**src/rtl/ddr5_cmd_issuer_pkg.sv**
```systemverilog
// Shared declarations for the DDR5 command issuer: request layout,
// command encoding, default timing constants and the timer width.
package Declarations2;

    // Mapped request from the queue side.
    typedef struct packed {
        logic [1:0]  operation;
        logic [2:0]  bank_group;
        logic [1:0]  bank;
        logic [15:0] row;
        logic [7:0]  col_high;
        logic [1:0]  col_low;
    } mem_request_t;

    typedef enum logic [2:0] {
        CMD_NOP  = 3'd0,
        CMD_ACT0 = 3'd1,
        CMD_ACT1 = 3'd2,
        CMD_RD0  = 3'd3,
        CMD_RD1  = 3'd4,
        CMD_WR0  = 3'd5,
        CMD_WR1  = 3'd6,
        CMD_PRE  = 3'd7
    } cmd_t;

    localparam int DEF_TRCD   = 39;
    localparam int DEF_TCL    = 40;
    localparam int DEF_TCWL   = 38;
    localparam int DEF_TBURST = 8;
    localparam int DEF_TRAS   = 76;
    localparam int DEF_TRP    = 39;

    localparam int TMR_W = 16;

    // Operation 1 is the only write; 0 and 2 are reads, 3 is illegal.
    function automatic logic is_write(input logic [1:0] op);
        return op == 2'd1;
    endfunction

endpackage

```
**src/rtl/ddr5_timer.sv**
```systemverilog
// Load/decrement down-counter with a zero flag; holds at zero.
// Ports: clk_i, rst_i (sync, active high), load_i, val_i, zero_o.
module ddr5_timer #(
    parameter int W = 16
) (
    input  logic         clk_i,
    input  logic         rst_i,
    input  logic         load_i,
    input  logic [W-1:0] val_i,
    output logic         zero_o
);

    logic [W-1:0] cnt_q;
    logic [W-1:0] cnt_d;

    always_comb begin
        cnt_d = cnt_q;
        if (load_i) begin
            cnt_d = val_i;
        end else if (cnt_q != '0) begin
            cnt_d = cnt_q - 1'b1;
        end
    end

    always_ff @(posedge clk_i) begin
        if (rst_i) begin
            cnt_q <= '0;
        end else begin
            cnt_q <= cnt_d;
        end
    end

    assign zero_o = (cnt_q == '0);

endmodule

```
**src/rtl/ddr5_cmd_issuer.sv**
```systemverilog
// Single-request DDR5 command sequencer: ACT0/ACT1, RD/WR pair, PRE,
// then done after tRP. Ports: clock, reset, req_valid/req/req_ready
// handshake in; cmd_valid/cmd_type/cmd_* command bus, done, op_error out.
module ddr5_cmd_issuer
    import Declarations2::*;
#(
    parameter int TRCD   = DEF_TRCD,
    parameter int TCL    = DEF_TCL,
    parameter int TCWL   = DEF_TCWL,
    parameter int TBURST = DEF_TBURST,
    parameter int TRAS   = DEF_TRAS,
    parameter int TRP    = DEF_TRP
) (
    input  logic         clock,
    input  logic         reset,
    input  logic         req_valid,
    input  mem_request_t req,
    output logic         req_ready,
    output logic         cmd_valid,
    output cmd_t         cmd_type,
    output logic [2:0]   cmd_bg,
    output logic [1:0]   cmd_bank,
    output logic [15:0]  cmd_row,
    output logic [9:0]   cmd_col,
    output logic         done,
    output logic         op_error
);

    typedef enum logic [3:0] {
        IDLE, ACT0, ACT1, WAIT_RCD, CAS0,
        CAS1, WAIT_DATA, PRE, WAIT_RP
    } state_t;

    // Wait states last N cycles and exit on the zero flag, so the timer
    // is loaded with N-1. Wait lengths: RCD = TRCD-2, data = lat+TBURST-2,
    // RP = TRP-1. TRAS is loaded at ACT0 so it hits zero at T0+TRAS-1.
    localparam logic [TMR_W-1:0] RCD_LD = TMR_W'(TRCD - 3);
    localparam logic [TMR_W-1:0] RD_LD  = TMR_W'(TCL + TBURST - 3);
    localparam logic [TMR_W-1:0] WR_LD  = TMR_W'(TCWL + TBURST - 3);
    localparam logic [TMR_W-1:0] RP_LD  = TMR_W'(TRP - 2);
    localparam logic [TMR_W-1:0] RAS_LD = TMR_W'(TRAS - 2);

    state_t       state_q, state_d;
    mem_request_t req_q, req_d;
    logic         done_q, done_d;
    logic         err_q, err_d;
    logic         live_q;

    logic             dly_ld;
    logic [TMR_W-1:0] dly_val;
    logic             dly_zero;
    logic             tras_ld;
    logic             tras_zero;

    ddr5_timer #(.W(TMR_W)) u_dly (
        .clk_i  (clock),
        .rst_i  (reset),
        .load_i (dly_ld),
        .val_i  (dly_val),
        .zero_o (dly_zero)
    );

    ddr5_timer #(.W(TMR_W)) u_tras (
        .clk_i  (clock),
        .rst_i  (reset),
        .load_i (tras_ld),
        .val_i  (RAS_LD),
        .zero_o (tras_zero)
    );

    // live_q keeps req_ready low in the cycle right after a reset edge.
    assign req_ready = (state_q == IDLE) && live_q;
    assign done      = done_q;
    assign op_error  = err_q;

    always_comb begin
        state_d = state_q;
        req_d   = req_q;
        done_d  = 1'b0;
        err_d   = 1'b0;
        dly_ld  = 1'b0;
        dly_val = '0;
        tras_ld = 1'b0;
        unique case (state_q)
            IDLE: begin
                if (req_valid && req_ready) begin
                    req_d = req;
                    if (req.operation == 2'd3) begin
                        err_d = 1'b1;
                    end else begin
                        state_d = ACT0;
                    end
                end
            end
            ACT0: begin
                tras_ld = 1'b1;
                state_d = ACT1;
            end
            ACT1: begin
                dly_ld  = 1'b1;
                dly_val = RCD_LD;
                state_d = WAIT_RCD;
            end
            WAIT_RCD: begin
                if (dly_zero) state_d = CAS0;
            end
            CAS0: state_d = CAS1;
            CAS1: begin
                dly_ld  = 1'b1;
                dly_val = is_write(req_q.operation) ? WR_LD : RD_LD;
                state_d = WAIT_DATA;
            end
            WAIT_DATA: begin
                if (dly_zero && tras_zero) state_d = PRE;
            end
            PRE: begin
                dly_ld  = 1'b1;
                dly_val = RP_LD;
                state_d = WAIT_RP;
            end
            WAIT_RP: begin
                if (dly_zero) begin
                    state_d = IDLE;
                    done_d  = 1'b1;
                end
            end
            default: state_d = IDLE;
        endcase
    end

    always_comb begin
        cmd_valid = 1'b0;
        cmd_type  = CMD_NOP;
        cmd_bg    = '0;
        cmd_bank  = '0;
        cmd_row   = '0;
        cmd_col   = '0;
        case (state_q)
            ACT0, ACT1: begin
                cmd_valid = 1'b1;
                cmd_type  = (state_q == ACT0) ? CMD_ACT0 : CMD_ACT1;
                cmd_bg    = req_q.bank_group;
                cmd_bank  = req_q.bank;
                cmd_row   = req_q.row;
            end
            CAS0, CAS1: begin
                cmd_valid = 1'b1;
                if (is_write(req_q.operation)) begin
                    cmd_type = (state_q == CAS0) ? CMD_WR0 : CMD_WR1;
                end else begin
                    cmd_type = (state_q == CAS0) ? CMD_RD0 : CMD_RD1;
                end
                cmd_bg   = req_q.bank_group;
                cmd_bank = req_q.bank;
                cmd_col  = {req_q.col_high, req_q.col_low};
            end
            PRE: begin
                cmd_valid = 1'b1;
                cmd_type  = CMD_PRE;
                cmd_bg    = req_q.bank_group;
                cmd_bank  = req_q.bank;
            end
            default: ;
        endcase
    end

    always_ff @(posedge clock) begin
        if (reset) begin
            state_q <= IDLE;
            req_q   <= '0;
            done_q  <= 1'b0;
            err_q   <= 1'b0;
            live_q  <= 1'b0;
        end else begin
            state_q <= state_d;
            req_q   <= req_d;
            done_q  <= done_d;
            err_q   <= err_d;
            live_q  <= 1'b1;
        end
    end

endmodule

```
**config.mk**
```make
export PLATFORM = asap7
export DESIGN_NAME = ddr5_cmd_issuer
export DESIGN_NICKNAME = d
export VERILOG_FILES = /design/src/rtl/ddr5_cmd_issuer_pkg.sv /design/src/rtl/ddr5_timer.sv /design/src/rtl/ddr5_cmd_issuer.sv
export SDC_FILE = /design/constraint.sdc
export NUM_CORES = 1
export LEC_CHECK = 0
export ABC_CLOCK_PERIOD_IN_PS = 350
export BUFFER_PORTS_ARGS = -buffer_cell BUFx2_ASAP7_75t_R
export CORE_ASPECT_RATIO = 2
export CORE_MARGIN = 0.75
export CORE_UTILIZATION = 52
export CORNER = TC
export DETAILED_ROUTE_END_ITERATION = 10
export GPL_ROUTABILITY_DRIVEN = 0
export HOLD_SLACK_MARGIN = 12.0
export PLACE_DENSITY = 0.76
export SLEW_MARGIN = 0
export SYNTH_ARGS = -nofsm -noshare
export SYNTH_HDL_FRONTEND = slang
export SYNTH_HIERARCHICAL = 1
export SYNTH_MINIMUM_KEEP_SIZE = 0
export SYNTH_SLANG_ARGS = --single-unit
```
**constraint.sdc**
```tcl
# times in ps, capacitances in fF
create_clock -name clock -period 350 [get_ports clock]
set_input_delay 0 -clock clock [delete_from_list [all_inputs] [get_ports clock]]
set_output_delay 0 -clock clock [all_outputs]
set_load 5 [all_outputs]
```
# --- Word-level counts from Yosys, hierarchy flattened ---
# Cells that the tools add are included.
word_totals:
  regBits: 72
  latch_bits: 0
  ram_bits: 0
  romBits: 0
  output_inout_bits: 38
  n_memories: 0
classes:
  n_addsub: 2
  n_mul: 0
  div_mod_pow: 0
  magnitude_cmp: 0
  eq_ne: 15
  shifts: 0
  mux: 27
  bitwise: 3
  n_reduce_logical: 19
op_table:
  columns: ["cell", "n"]
  rows:
  - ["$mux W16", 3]
  - ["$pmux W4 S9", 1]
  - ["$logic_not A16 Y1", 2]
  - ["$reduce_bool A16 Y1", 2]
  - ["$sub A16 B1 Y16 const B", 2]
  - ["$mux W4", 5]
  - ["$pmux W6 S3", 1]
  - ["$eq A4 B3 Y1 const B", 4]
  - ["$mux W7", 2]
  - ["$mux W3", 4]
  - ["$mux W10", 1]
  - ["$pmux W3 S3", 1]
  - ["$eq A4 B2 Y1 const B", 2]
  - ["$ne A2 B2 Y1 const B", 4]
  - ["$reduce_or A2 Y1", 4]
  - ["$mux W1", 6]
  - ["$mux W2", 3]
  - ["$reduce_or A3 Y1", 2]
  - ["$reduce_and A5 Y1", 1]
  - ["$reduce_or A5 Y1", 1]
  - ["$eq A4 B1 Y1 const B", 1]
  - ["$eq A4 B4 Y1 const B", 1]
  - ["$logic_not A4 Y1", 1]
  - ["$reduce_bool A2 Y1", 2]
  - ["other kinds (6)", 10]

# --- Longest topological paths before layout ---
# Gate-level depths: netlist of the first run.
logic_depth:
  ltp_word: 5
  depth_mapped: 10

# --- Modules after synthesis ---
# Netlist of the first run, hierarchy kept.
modules_own_cells:
  columns: ["module", "n_inst", "cells_per_inst", "area_each_um2", "seq_area_each_um2"]
  rows:
  - ["ddr5_cmd_issuer", 1, 223, 28.956, 11.664]
  - ["ddr5_timer", 2, 104, 14.405, 4.666]

# --- Worst setup path before layout of the first run ---
# No wires, ideal clock.
synth_timing:
  path_kind: "reg-to-reg"
  startpoint: "register state_q[1]"
  endpoint: "register u_dly.cnt_q[13]"
  setup_time_ps: 20.5
  arrival_ps: 292.7
  required_time_ps: 329.5
  path_slack_ps: 36.8
  path_stages_with_launch: 11
  synth_period_minus_slack_ps: 313.2
  path_cell_list: "DFFHQNx1 -> BUFx3 -> INVx1 -> AND3x1 -> AO21x1 -> AND2x2 -> BUFx3 -> INVx1 -> AND4x1 -> AOI21x1 -> AND4x2"
synth_via:
  elab_chain_len: 4
  elab_cells_between_ends: 7
  classes_between: "eq/ne (3); mux (2); reduce/logical (2)"
synth_lines:
  columns: ["item", "line_no", "rtl"]
  rows:
  - ["start: declaration", "ddr5_cmd_issuer.sv:43", "state_t state_q, state_d;"]
  - ["start signal: assignment", "ddr5_cmd_issuer.sv:175", "state_q <= state_d;"]
  - ["$eq A4 B3 Y1 or $eq A4 B2 Y1 (tied branches)", "ddr5_cmd_issuer.sv:84", "unique case (state_q)"]
  - ["$reduce_or A3 Y1 (no source line) *", null, null]
  - ["$mux W1 *", "ddr5_cmd_issuer.sv:84", null]
  - ["named net dly_ld", "ddr5_cmd_issuer.sv:49", "logic dly_ld;"]
  - ["$mux W16 or $reduce_bool A2 Y1 (tied branches)", null, null]
  - ["end signal: assignment", "ddr5_timer.sv:29", "cnt_q <= cnt_d;"]
  - ["end: declaration", "ddr5_timer.sv:13", "logic [W-1:0] cnt_q;"]
# Mark *: on every way through the listed nets, which the timed path passes. The rest lies on a longest branch.
# A chain may end at the register's enable or synchronous reset.

# --- Worst setup path in the final report of the first run ---
layout_timing:
  startpoint: "register state_q[0]"
  endpoint: "register req_q[19] (netlist bit)"
layout_via:
  elab_chain_len: 4
layout_lines:
  columns: ["item", "line_no", "rtl"]
  rows:
  - ["$logic_not A4 Y1 *", "ddr5_cmd_issuer.sv:72, ddr5_cmd_issuer.sv:84", null]
  - ["$logic_and A1 B1 Y1", "ddr5_cmd_issuer.sv:72", "assign req_ready = (state_q == IDLE) && live_q;"]
  - ["$logic_and A1 B1 Y1", "ddr5_cmd_issuer.sv:86", "if (req_valid && req_ready) begin"]
  - ["$reduce_and A2 Y1 (no source line) *", null, null]
  - ["end signal: assignment", "ddr5_cmd_issuer.sv:176", "req_q <= req_d;"]
  - ["end: declaration", "ddr5_cmd_issuer.sv:44", "mem_request_t req_q, req_d;"]
# Every way passes the cells marked *; elsewhere a longest branch is shown, timed or not.

==> reports/qor.txt, run 1 <==
Synth top area share - 36.3%
Seq. cell area - 21.0 sq um
delay-heaviest family, CP - simple AND/OR/NAND/NOR gates
cell taking the most area after synthesis - DFFHQNx1
Crit Path Max Fanout - 23
DP HPWL - 858 um
Reg2Reg Depth - 7
Highest Clock Rate - 3110 MHz
DRT iter0 DRCs - 80
clock buffer depth - 2
DR pass1 iterations - 4
Pleak - 66.8 nW
most area-consuming cells after synthesis - DFFHQNx1 (36%), OA211x2 (6.7%), NOR2x1 (6.4%)
commonest cells after routing, fill and taps aside - BUFx2 (181), DFFHQNx1 (72), NOR2x1 (42), NAND2x1 (41), OA211x2 (33)
Tcrit/Tclk final - 91.8%
largest net degree at the start of global routing - 24
H-tree levels - 3
DIE HEIGHT - 16.4 um
Arr. time, crit path - 374 ps
Slew Viols, Final - 0
Setup crit end kind - flip-flop
register bit count reported by yosys - 72
Worst setup SP type - flip-flop
Area Overhead vs Synth - 32.0%
status - complete, no violations
post_cts resized - 0
synthesized netlist cell count - 431
PwrDens - 16,300 nW/um^2
Inserted Diodes - 0
Synth Flop Type - DFFHQNx1
commonest non-fill, non-tap cell in the layout - BUFx2
Skew-Pair Late Insertion Delay - 64 ps
Post-DRT Antenna Nets - 0
sequential fraction of the synthesis area - 36.3%
CORE AREA - 108 sq um
CTS Buf Count - 9
hold buffers post-CTS - 108
routed via count - 4,738
Worst-Margin Slew - 122 ps
Cell Area, Synth - 57.8 sq um
post-route setup TNS - 0 ps
hold-critical path depth - 5
final hold vios - 0
Max Cap Viol - 0
die area - 147 sq um
CTS Sinks - 72
CTS tree - done
Final nets - 669
RSZ-0062 raised after global routing - no
clock-pin slew on the worst setup and hold paths - 25 ps
GRT Total Usage - 11.0%
skew final - 4.01 ps
total global routing overflow - 0
io pins - 74
FILL cells - 556
slowest stage delay, CP - 85 ps
final hold slack - 16.3 ps
DR WL/cell - 1.68 um
drt drc - 0
global-route wire length before repair - 2.06 mm
WS Path Type - flip-flop to flip-flop
Ys Warns - 34
Peak VDD IR - 4.58 mV
Via density - 6.35
critical path depth in cells - 7
crit-path cells - AND4x1, AND2x4, NAND2x2, BUFx6f, NAND2x1, OA211x2, BUFx2
die extent in x - 8.95 um
port bufs - 73
syn avg cell area - 0.134 sq um
Netlist cell types - 38
Async S/R FF share, synth - 0%
row cnt - 54
min Tclk post-route - 321 ps
Final setup viols - 0
CTS root buffer - BUFx4
Starting Density - 53.6%
area of the multi-input gates - 32.7 sq um
share of cells above drive strength 1 - 50.9%
HP Class - input pin to flip-flop
Max stage delay cell, worst path - DFFHQNx1
Worst slew margin - 61.9%
Buffers & Inverters on Critical Path - 2
Total Wirelength - 1.26 mm
critical path required time - 402 ps
vias in the first global route - 4,693
setup bufs post-CTS - 0
where the power goes:
group          internal, mW  switching (mW)  total (mW)
Sequential            0.344          0.0637       0.408
Clock                 0.125          0.0943       0.219
Combinational         0.324           0.288       0.612
Total                 0.793           0.446        1.24
state kept, by name, indices dropped and copies added (netlist names):
name and flops:
req_q 33, done 1, u_tras/cnt_q 16, op_error 1, live_q 1, u_dly/cnt_q 16, state_q 4
synth_stat cells (3+ instances only):
| library cell | number |
|---|---|
| INVx1 | 29 |
| NOR2x1 | 42 |
| AND4x2 | 10 |
| NAND2x2 | 3 |
| AO21x1 | 12 |
| AND4x1 | 14 |
| XNOR2x2 | 11 |
| AND3x1 | 19 |
| OA211x2 | 33 |
| NAND2x1 | 41 |
| AND2x2 | 23 |
| AOI21x1 | 9 |
| DFFHQNx1 | 72 |
| BUFx3 | 6 |
| XOR2x2 | 9 |
| AO32x1 | 15 |
| OA21x2 | 14 |
| BUFx2 | 15 |
| BUFx6f | 7 |
| AOI211x1 | 9 |
| NAND3x1 | 5 |
| OR3x1 | 4 |
| AND5x1 | 7 |
worst paths after layout:
path                            startpoint                            end  slack [ps]
min                                req[21]         req_q[21]$_SDFFE_PP0P_          16
min reg2reg  u_tras/cnt_q[15]$_SDFFE_PP0P_  u_tras/cnt_q[15]$_SDFFE_PP0P_          79
max reg2reg        state_q[0]$_SDFFE_PP0P_         req_q[19]$_SDFFE_PP0P_          29
max                state_q[0]$_SDFFE_PP0P_         req_q[19]$_SDFFE_PP0P_          29
final cells by class:
type / count / share of cell area [%]
Tap cell: 108 / 4.13
Sequential cell: 72 / 27.5
Clock inverter: 3 / 0.382
Inverter: 29 / 1.66
Multi-Input combinational cell: 299 / 42.8
Tie cell: 27 / 1.55
Clock buffer: 13 / 2.77
Timing Repair Buffer: 195 / 19.1
through the flow:
step	power, mW	util [%]	cell area, sq um	cells	worst slack, ps
3_3_place_gp	0.988	61.2	66.0	622	51.4
4_1_cts	1.24	70.7	76.3	746	31.5
3_5_place_dp	0.995	61.2	66.0	622	45.7
6_report	1.24	70.7	76.3	746	28.8
2_1_floorplan	0.949	-	58.9	456	36.8
5_1_grt	1.28	70.7	76.3	746	19.5
cell families after synthesis:
family | after synthesis | synth area share, %
AO/OA/AOI/OAI | 102 | 21.5
XOR/XNOR | 22 | 6.16
buffers and inverters | 58 | 6.97
flip-flops | 72 | 36.3
other | 2 | 0.151
AND/OR/NAND/NOR | 175 | 28.8
metal layers:
metal  GRT usage [%]  up-vias  wire length (um)
M1                 -     1901                 -
M2              19.6     2508               389
M3              25.7      258               724
M4              2.52       71                75
M5              4.81        0                66
M6                 0        0                 0
M7                 0        -                 0
worst reg2reg max path: cells and delay by family (launching register included):
family | cells | stage delay, ps
buffers and inverters | 2 | 67
AOI/OAI and AO/OA | 1 | 28
and+or+nand+nor | 4 | 130
DFF | 1 | 85
Power figures use the tool's default switching activity.
==> run 2: changes to the inputs <==
--- a/config.mk
+++ b/config.mk
@@ -14,7 +14,9 @@
 export DETAILED_ROUTE_END_ITERATION = 10
 export GPL_ROUTABILITY_DRIVEN = 0
 export HOLD_SLACK_MARGIN = 12.0
+export MAX_ROUTING_LAYER = M5
 export PLACE_DENSITY = 0.76
+export REMOVE_ABC_BUFFERS = 1
 export SLEW_MARGIN = 0
 export SYNTH_ARGS = -nofsm -noshare
 export SYNTH_HDL_FRONTEND = slang
==> run 2 against run 1 <==
Against the previous run:
- sequential share of layout area down 0.094 points
- power up 1.5%
- final cell count up 0.27%
- hold slack worse by 1.4 ps
- fmax down 3.3%
- sequential cell count unchanged
- clock skew up 0.85 ps
- final area up 0.34%
- global-route usage up 3.8 points
- die area unchanged
- critical path type is now flip-flop to output pin
- largest power group unchanged
==> reports/qor.txt, run 2 (same netlist as run 1, synthesis figures left out) <==
crit-path cells - BUFx3, XOR2x2, NOR2x1, OR3x1, NOR2x1, BUFx2
final hold vios - 0
most used cell, CP - NOR2x1
largest registers - req_q (33), u_dly/cnt_q (16), u_tras/cnt_q (16)
Slew Viols, Final - 0
Cells after DPL - 624
slowest stage delay, CP - 77 ps
Largest register FFs - 33
Starting Density - 53.6%
Via density - 6.29
Crit Path Max Fanout - 8
die extent in x - 8.95 um
Peak VDD IR - 4.03 mV
critical path required time - 350 ps
Worst slew margin - 66.6%
Pwr Total - 1.26 mW
Worst-Margin Slew - 107 ps
CTS Buf Count - 9
vias in the first global route - 4,818
commonest non-fill, non-tap cell in the layout - BUFx2
drt drc - 0
DP HPWL - 842 um
post-route setup slack - 17.7 ps
skew final - 4.86 ps
global-route wire length before repair - 2.13 mm
Final setup viols - 0
final core utilization - 70.9%
io pins - 74
Largest Register - req_q
Total Wirelength - 1.29 mm
Setup crit end kind - output pin
row cnt - 54
Max stage delay cell, worst path - DFFHQNx1
Pleak - 67.3 nW
DIE HEIGHT - 16.4 um
share of cells above drive strength 1 - 51.1%
routed via count - 4,703
final hold slack - 14.8 ps
clock buffer depth - 2
Inserted Diodes - 0
DR pass1 iterations - 4
Highest Clock Rate - 3010 MHz
Tcrit/Tclk final - 94.9%
Skew-Pair Late Insertion Delay - 65 ps
port bufs - 73
CTS tree - done
H-tree levels - 3
DRT iter0 DRCs - 63
largest net degree at the start of global routing - 41
clock-pin slew on the worst setup and hold paths - 27 ps
GRT Total Usage - 14.8%
dpl ws - 41.6 ps
Final nets - 671
Arr. time, crit path - 332 ps
min Tclk post-route - 332 ps
Post-DRT Antenna Nets - 0
Area Overhead vs Synth - 32.5%
CTS Sinks - 72
fin cells - 748
setup bufs post-CTS - 0
PwrDens - 16,400 nW/um^2
Worst setup SP type - flip-flop
die area - 147 sq um
Max Cap Viol - 0
RSZ-0062 raised after global routing - no
DR WL/cell - 1.73 um
CTS root buffer - BUFx4
Post-Layout Inst Area - 76.5 sq um
CORE AREA - 108 sq um
WS Path Type - flip-flop to output pin
post-route setup TNS - 0 ps
total global routing overflow - 0
HP Class - input pin to flip-flop
commonest cells after routing, fill and taps aside - BUFx2 (181), DFFHQNx1 (72), NOR2x1 (42), NAND2x1 (41), OA211x2 (33)
status - complete, no violations
post_cts resized - 0
DP Area - 66.1 sq um
==> run 2: cell types whose count changed in the layout (fill, tap and decap cells not counted), sizes merged <==
| cell | delta |
|---|---|
| BUF | +3 |
| INV | -1 |
==> run 2: power by group <==
part | total, mW | leakage, nW | internal (mW) | switching, mW
logic | 0.616 | 47.6 | 0.326 | 0.290
registers | 0.409 | 16.1 | 0.344 | 0.0647
clock network | 0.232 | 3.56 | 0.136 | 0.0963
total | 1.26 | 67.3 | 0.806 | 0.451
==> run 2: worst max-delay path, delay by kind of cell, from the launching register on <==
family                    cells  cell delay [ps]
xor gates and xnor gates      1               42
buffers and inverters         2               66
DFF                           1               77
and+or+nand+nor               3               81
==> run 2: final cells by class <==
type	count	area (sq um)
flip-flops and latches	72	21.0
fillers	495	31.3
multi-input cells	299	32.7
clock inverters	2	0.233
well taps	108	3.15
repair buffers	197	14.7
tie cells	27	1.18
inverters	29	1.27
clock buffers	14	2.32
==> run 2: worst paths after layout <==
kind	start	endpoint	slack [ps]	cells after the start
setup reg to reg	state_q[1]$_SDFFE_PP0P_	req_q[22]$_SDFFE_PP0P_	38	7
setup / recovery	state_q[1]$_SDFFE_PP0P_	cmd_bg[0]	18	6
hold reg to reg	u_dly/cnt_q[15]$_SDFFE_PP0P_	u_dly/cnt_q[15]$_SDFFE_PP0P_	80	2
hold / removal	req[28]	req_q[28]$_SDFFE_PP0P_	15	5
==> run 2: metal layers <==
metal  global-route usage, %  vias up  routed length [um]
M7                         -        -                   0
M6                         -        0                   0
M5                      3.26        0                  45
M4                      3.27       48                  87
M3                      26.6      263                 743
M2                      21.1     2487                 416
M1                         -     1905                   -
==> run 2: repair_timing <==
item                                    CTS  global route
hold buffers                            108             0
endpoints found under the setup margin    0             0
hold endpoints to repair                 54             0
==> run 3: changes to the inputs <==
--- a/config.mk
+++ b/config.mk
@@ -8,7 +8,6 @@
 export ABC_CLOCK_PERIOD_IN_PS = 350
 export BUFFER_PORTS_ARGS = -buffer_cell BUFx2_ASAP7_75t_R
 export CORE_ASPECT_RATIO = 2
-export CORE_MARGIN = 0.75
 export CORE_UTILIZATION = 52
 export CORNER = TC
 export DETAILED_ROUTE_END_ITERATION = 10
==> run 3 against run 2 <==
Against the previous run:
- setup slack got worse by 0.26 ps
- final cell count increased by 0.27%
- power decreased by 2.8%
- register-to-register slack got worse by 12 ps
- global-route usage decreased by 1.5 points
- sequential cell count unchanged
- routed wire length increased by 2.6%
- largest power group unchanged
- highest routed layer unchanged
==> reports/qor.txt, run 3 (same netlist as run 1, synthesis figures left out) <==
Largest register FFs - 33
DR pass1 iterations - 3
DR WL/cell - 1.77 um
Skew-Pair Late Insertion Delay - 65 ps
r2r endpoint - req_q[12]$_SDFFE_PP0P_
share of cells above drive strength 1 - 51.2%
Slew Viols, Final - 0
top layer in use - M5
most used cell, CP - BUFx3
Reg2Reg Depth - 7
Buffers & Inverters on Critical Path - 3
Starting Density - 53.6%
DP Area - 66.1 sq um
Worst-Margin Slew - 132 ps
row cnt - 54
Setup crit end kind - output pin
Max Cap Viol - 0
CTS Sinks - 72
M4 WL post-DR - 102 um
DP HPWL - 851 um
vias in the first global route - 4,623
Post-Layout Inst Area - 76.4 sq um
Pleak - 66.8 nW
post_cts resized - 0
final hold vios - 0
commonest non-fill, non-tap cell in the layout - BUFx2
skew final - 4.49 ps
CTS Buf Count - 9
delay-heaviest family, CP - buffers and inverters
routed wl M3 - 735 um
Arr. time, crit path - 333 ps
DRT iter0 DRCs - 109
Worst Hold End - req_q[26]$_SDFFE_PP0P_
area of the multi-input gates - 32.7 sq um
Crit Path Max Fanout - 16
hold-critical path depth - 5
largest net degree at the start of global routing - 23
Worst slew margin - 58.8%
H-tree levels - 3
Critical R2R Launch - state_q[0]$_SDFFE_PP0P_
commonest cells after routing, fill and taps aside - BUFx2 (184), DFFHQNx1 (72), NOR2x1 (42), NAND2x1 (41), OA211x2 (33)
slowest stage delay, CP - 76 ps
routed via count - 4,807
WL M2 - 444 um
Seq. cell area - 21.0 sq um
Via density - 6.41
HP Class - input pin to flip-flop
Final nets - 673
clock-pin slew on the worst setup and hold paths - 27 ps
crit-path cells - BUFx3, XOR2x2, NAND3x1, BUFx3, NOR2x1, BUFx2
PwrDens - 16,000 nW/um^2
Post-DRT Antenna Nets - 0
Max stage delay cell, worst path - DFFHQNx1
critical path required time - 350 ps
Hold Startpoint - req[26]
Worst R2R Setup Slack - 27 ps
drt drc - 0
Final setup viols - 0
Highest Clock Rate - 3010 MHz
total global routing overflow - 0
Tcrit/Tclk final - 95.0%
GRT Total Usage - 13.2%
min Tclk post-route - 333 ps
die extent in x - 9.45 um
Area Overhead vs Synth - 32.3%
clock buffer depth - 2
Peak VDD IR - 3.76 mV
global-route wire length before repair - 2.10 mm
Total Wirelength - 1.33 mm
final core utilization - 70.9%
io pins - 74
port bufs - 73
CTS tree - done
CTS root buffer - BUFx4
largest registers - req_q (33), u_dly/cnt_q (16), u_tras/cnt_q (16)
Largest Register - req_q
Inserted Diodes - 0
die area - 160 sq um
RSZ-0062 raised after global routing - no
FILL cells - 500
WS Path Type - flip-flop to output pin
DIE HEIGHT - 16.9 um
final hold slack - 15.0 ps
status - complete, no violations
CORE AREA - 108 sq um
Worst setup SP type - flip-flop
## run 3: worst min-delay path: cells and delay by family
family	cells	cell delay, ps
compound gates	1	29
buf+inv	4	67
## run 3: what timing repair did
action,CTS,global route
endpoints found under the hold margin,54,3
hold buffers,108,3
setup buffers,0,0
## run 3: metal layers
metal	global-route usage (%)	vias up
M1	-	1908
M2	19.5	2561
M3	23.2	290
M4	3.06	48
M5	2.98	0
M6	-	0
M7	-	-
## run 3: metrics by stage
| step | instances | setup TNS, ps | power [mW] | setup WS (ps) |
|---|---|---|---|---|
| 2_1_floorplan | 427 | -50.0 | 0.912 | -26.7 |
| 3_3_place_gp | 623 | 0 | 0.988 | 52.2 |
| 3_5_place_dp | 623 | 0 | 0.996 | 45.2 |
| 4_1_cts | 747 | 0 | 1.21 | 17.7 |
| 5_1_grt | 750 | 0 | 1.26 | 7.20 |
| 6_report | 750 | 0 | 1.22 | 17.5 |
## run 3: area by class of cell
type / instances / area share, %
multi-input combinational: 299 / 42.7
clock buffer: 11 / 2.04
tie: 27 / 1.54
tap: 108 / 4.12
inverter: 29 / 1.66
timing repair buffer: 199 / 19.5
clock inverter: 5 / 0.954
sequential: 72 / 27.5
## run 3: worst max path at each step
| stage | startpoint | end | slack [ps] | cells after the start |
|---|---|---|---|---|
| 2_1_floorplan | state_q[0]$_SDFFE_PP0P_ | u_tras/cnt_q[13]$_SDFFE_PP0P_ | -27 | 6 |
| 3_3_place_gp | u_dly/cnt_q[0]$_SDFFE_PP0P_ | state_q[0]$_SDFFE_PP0P_ | 52 | 7 |
| 3_5_place_dp | u_dly/cnt_q[0]$_SDFFE_PP0P_ | state_q[0]$_SDFFE_PP0P_ | 45 | 7 |
| 4_1_cts | state_q[1]$_SDFFE_PP0P_ | cmd_bank[0] | 18 | 6 |
| 5_1_grt | state_q[1]$_SDFFE_PP0P_ | cmd_bg[2] | 7 | 6 |
| 6_report | state_q[1]$_SDFFE_PP0P_ | cmd_row[13] | 17 | 6 |
## run 3: report_power, final
group	internal (mW)	total (mW)	switching (mW)	leakage [nW]
combinational	0.326	0.615	0.289	47.9
clock	0.0957	0.198	0.103	2.75
sequential	0.344	0.410	0.0658	16.1
total	0.766	1.22	0.457	66.8
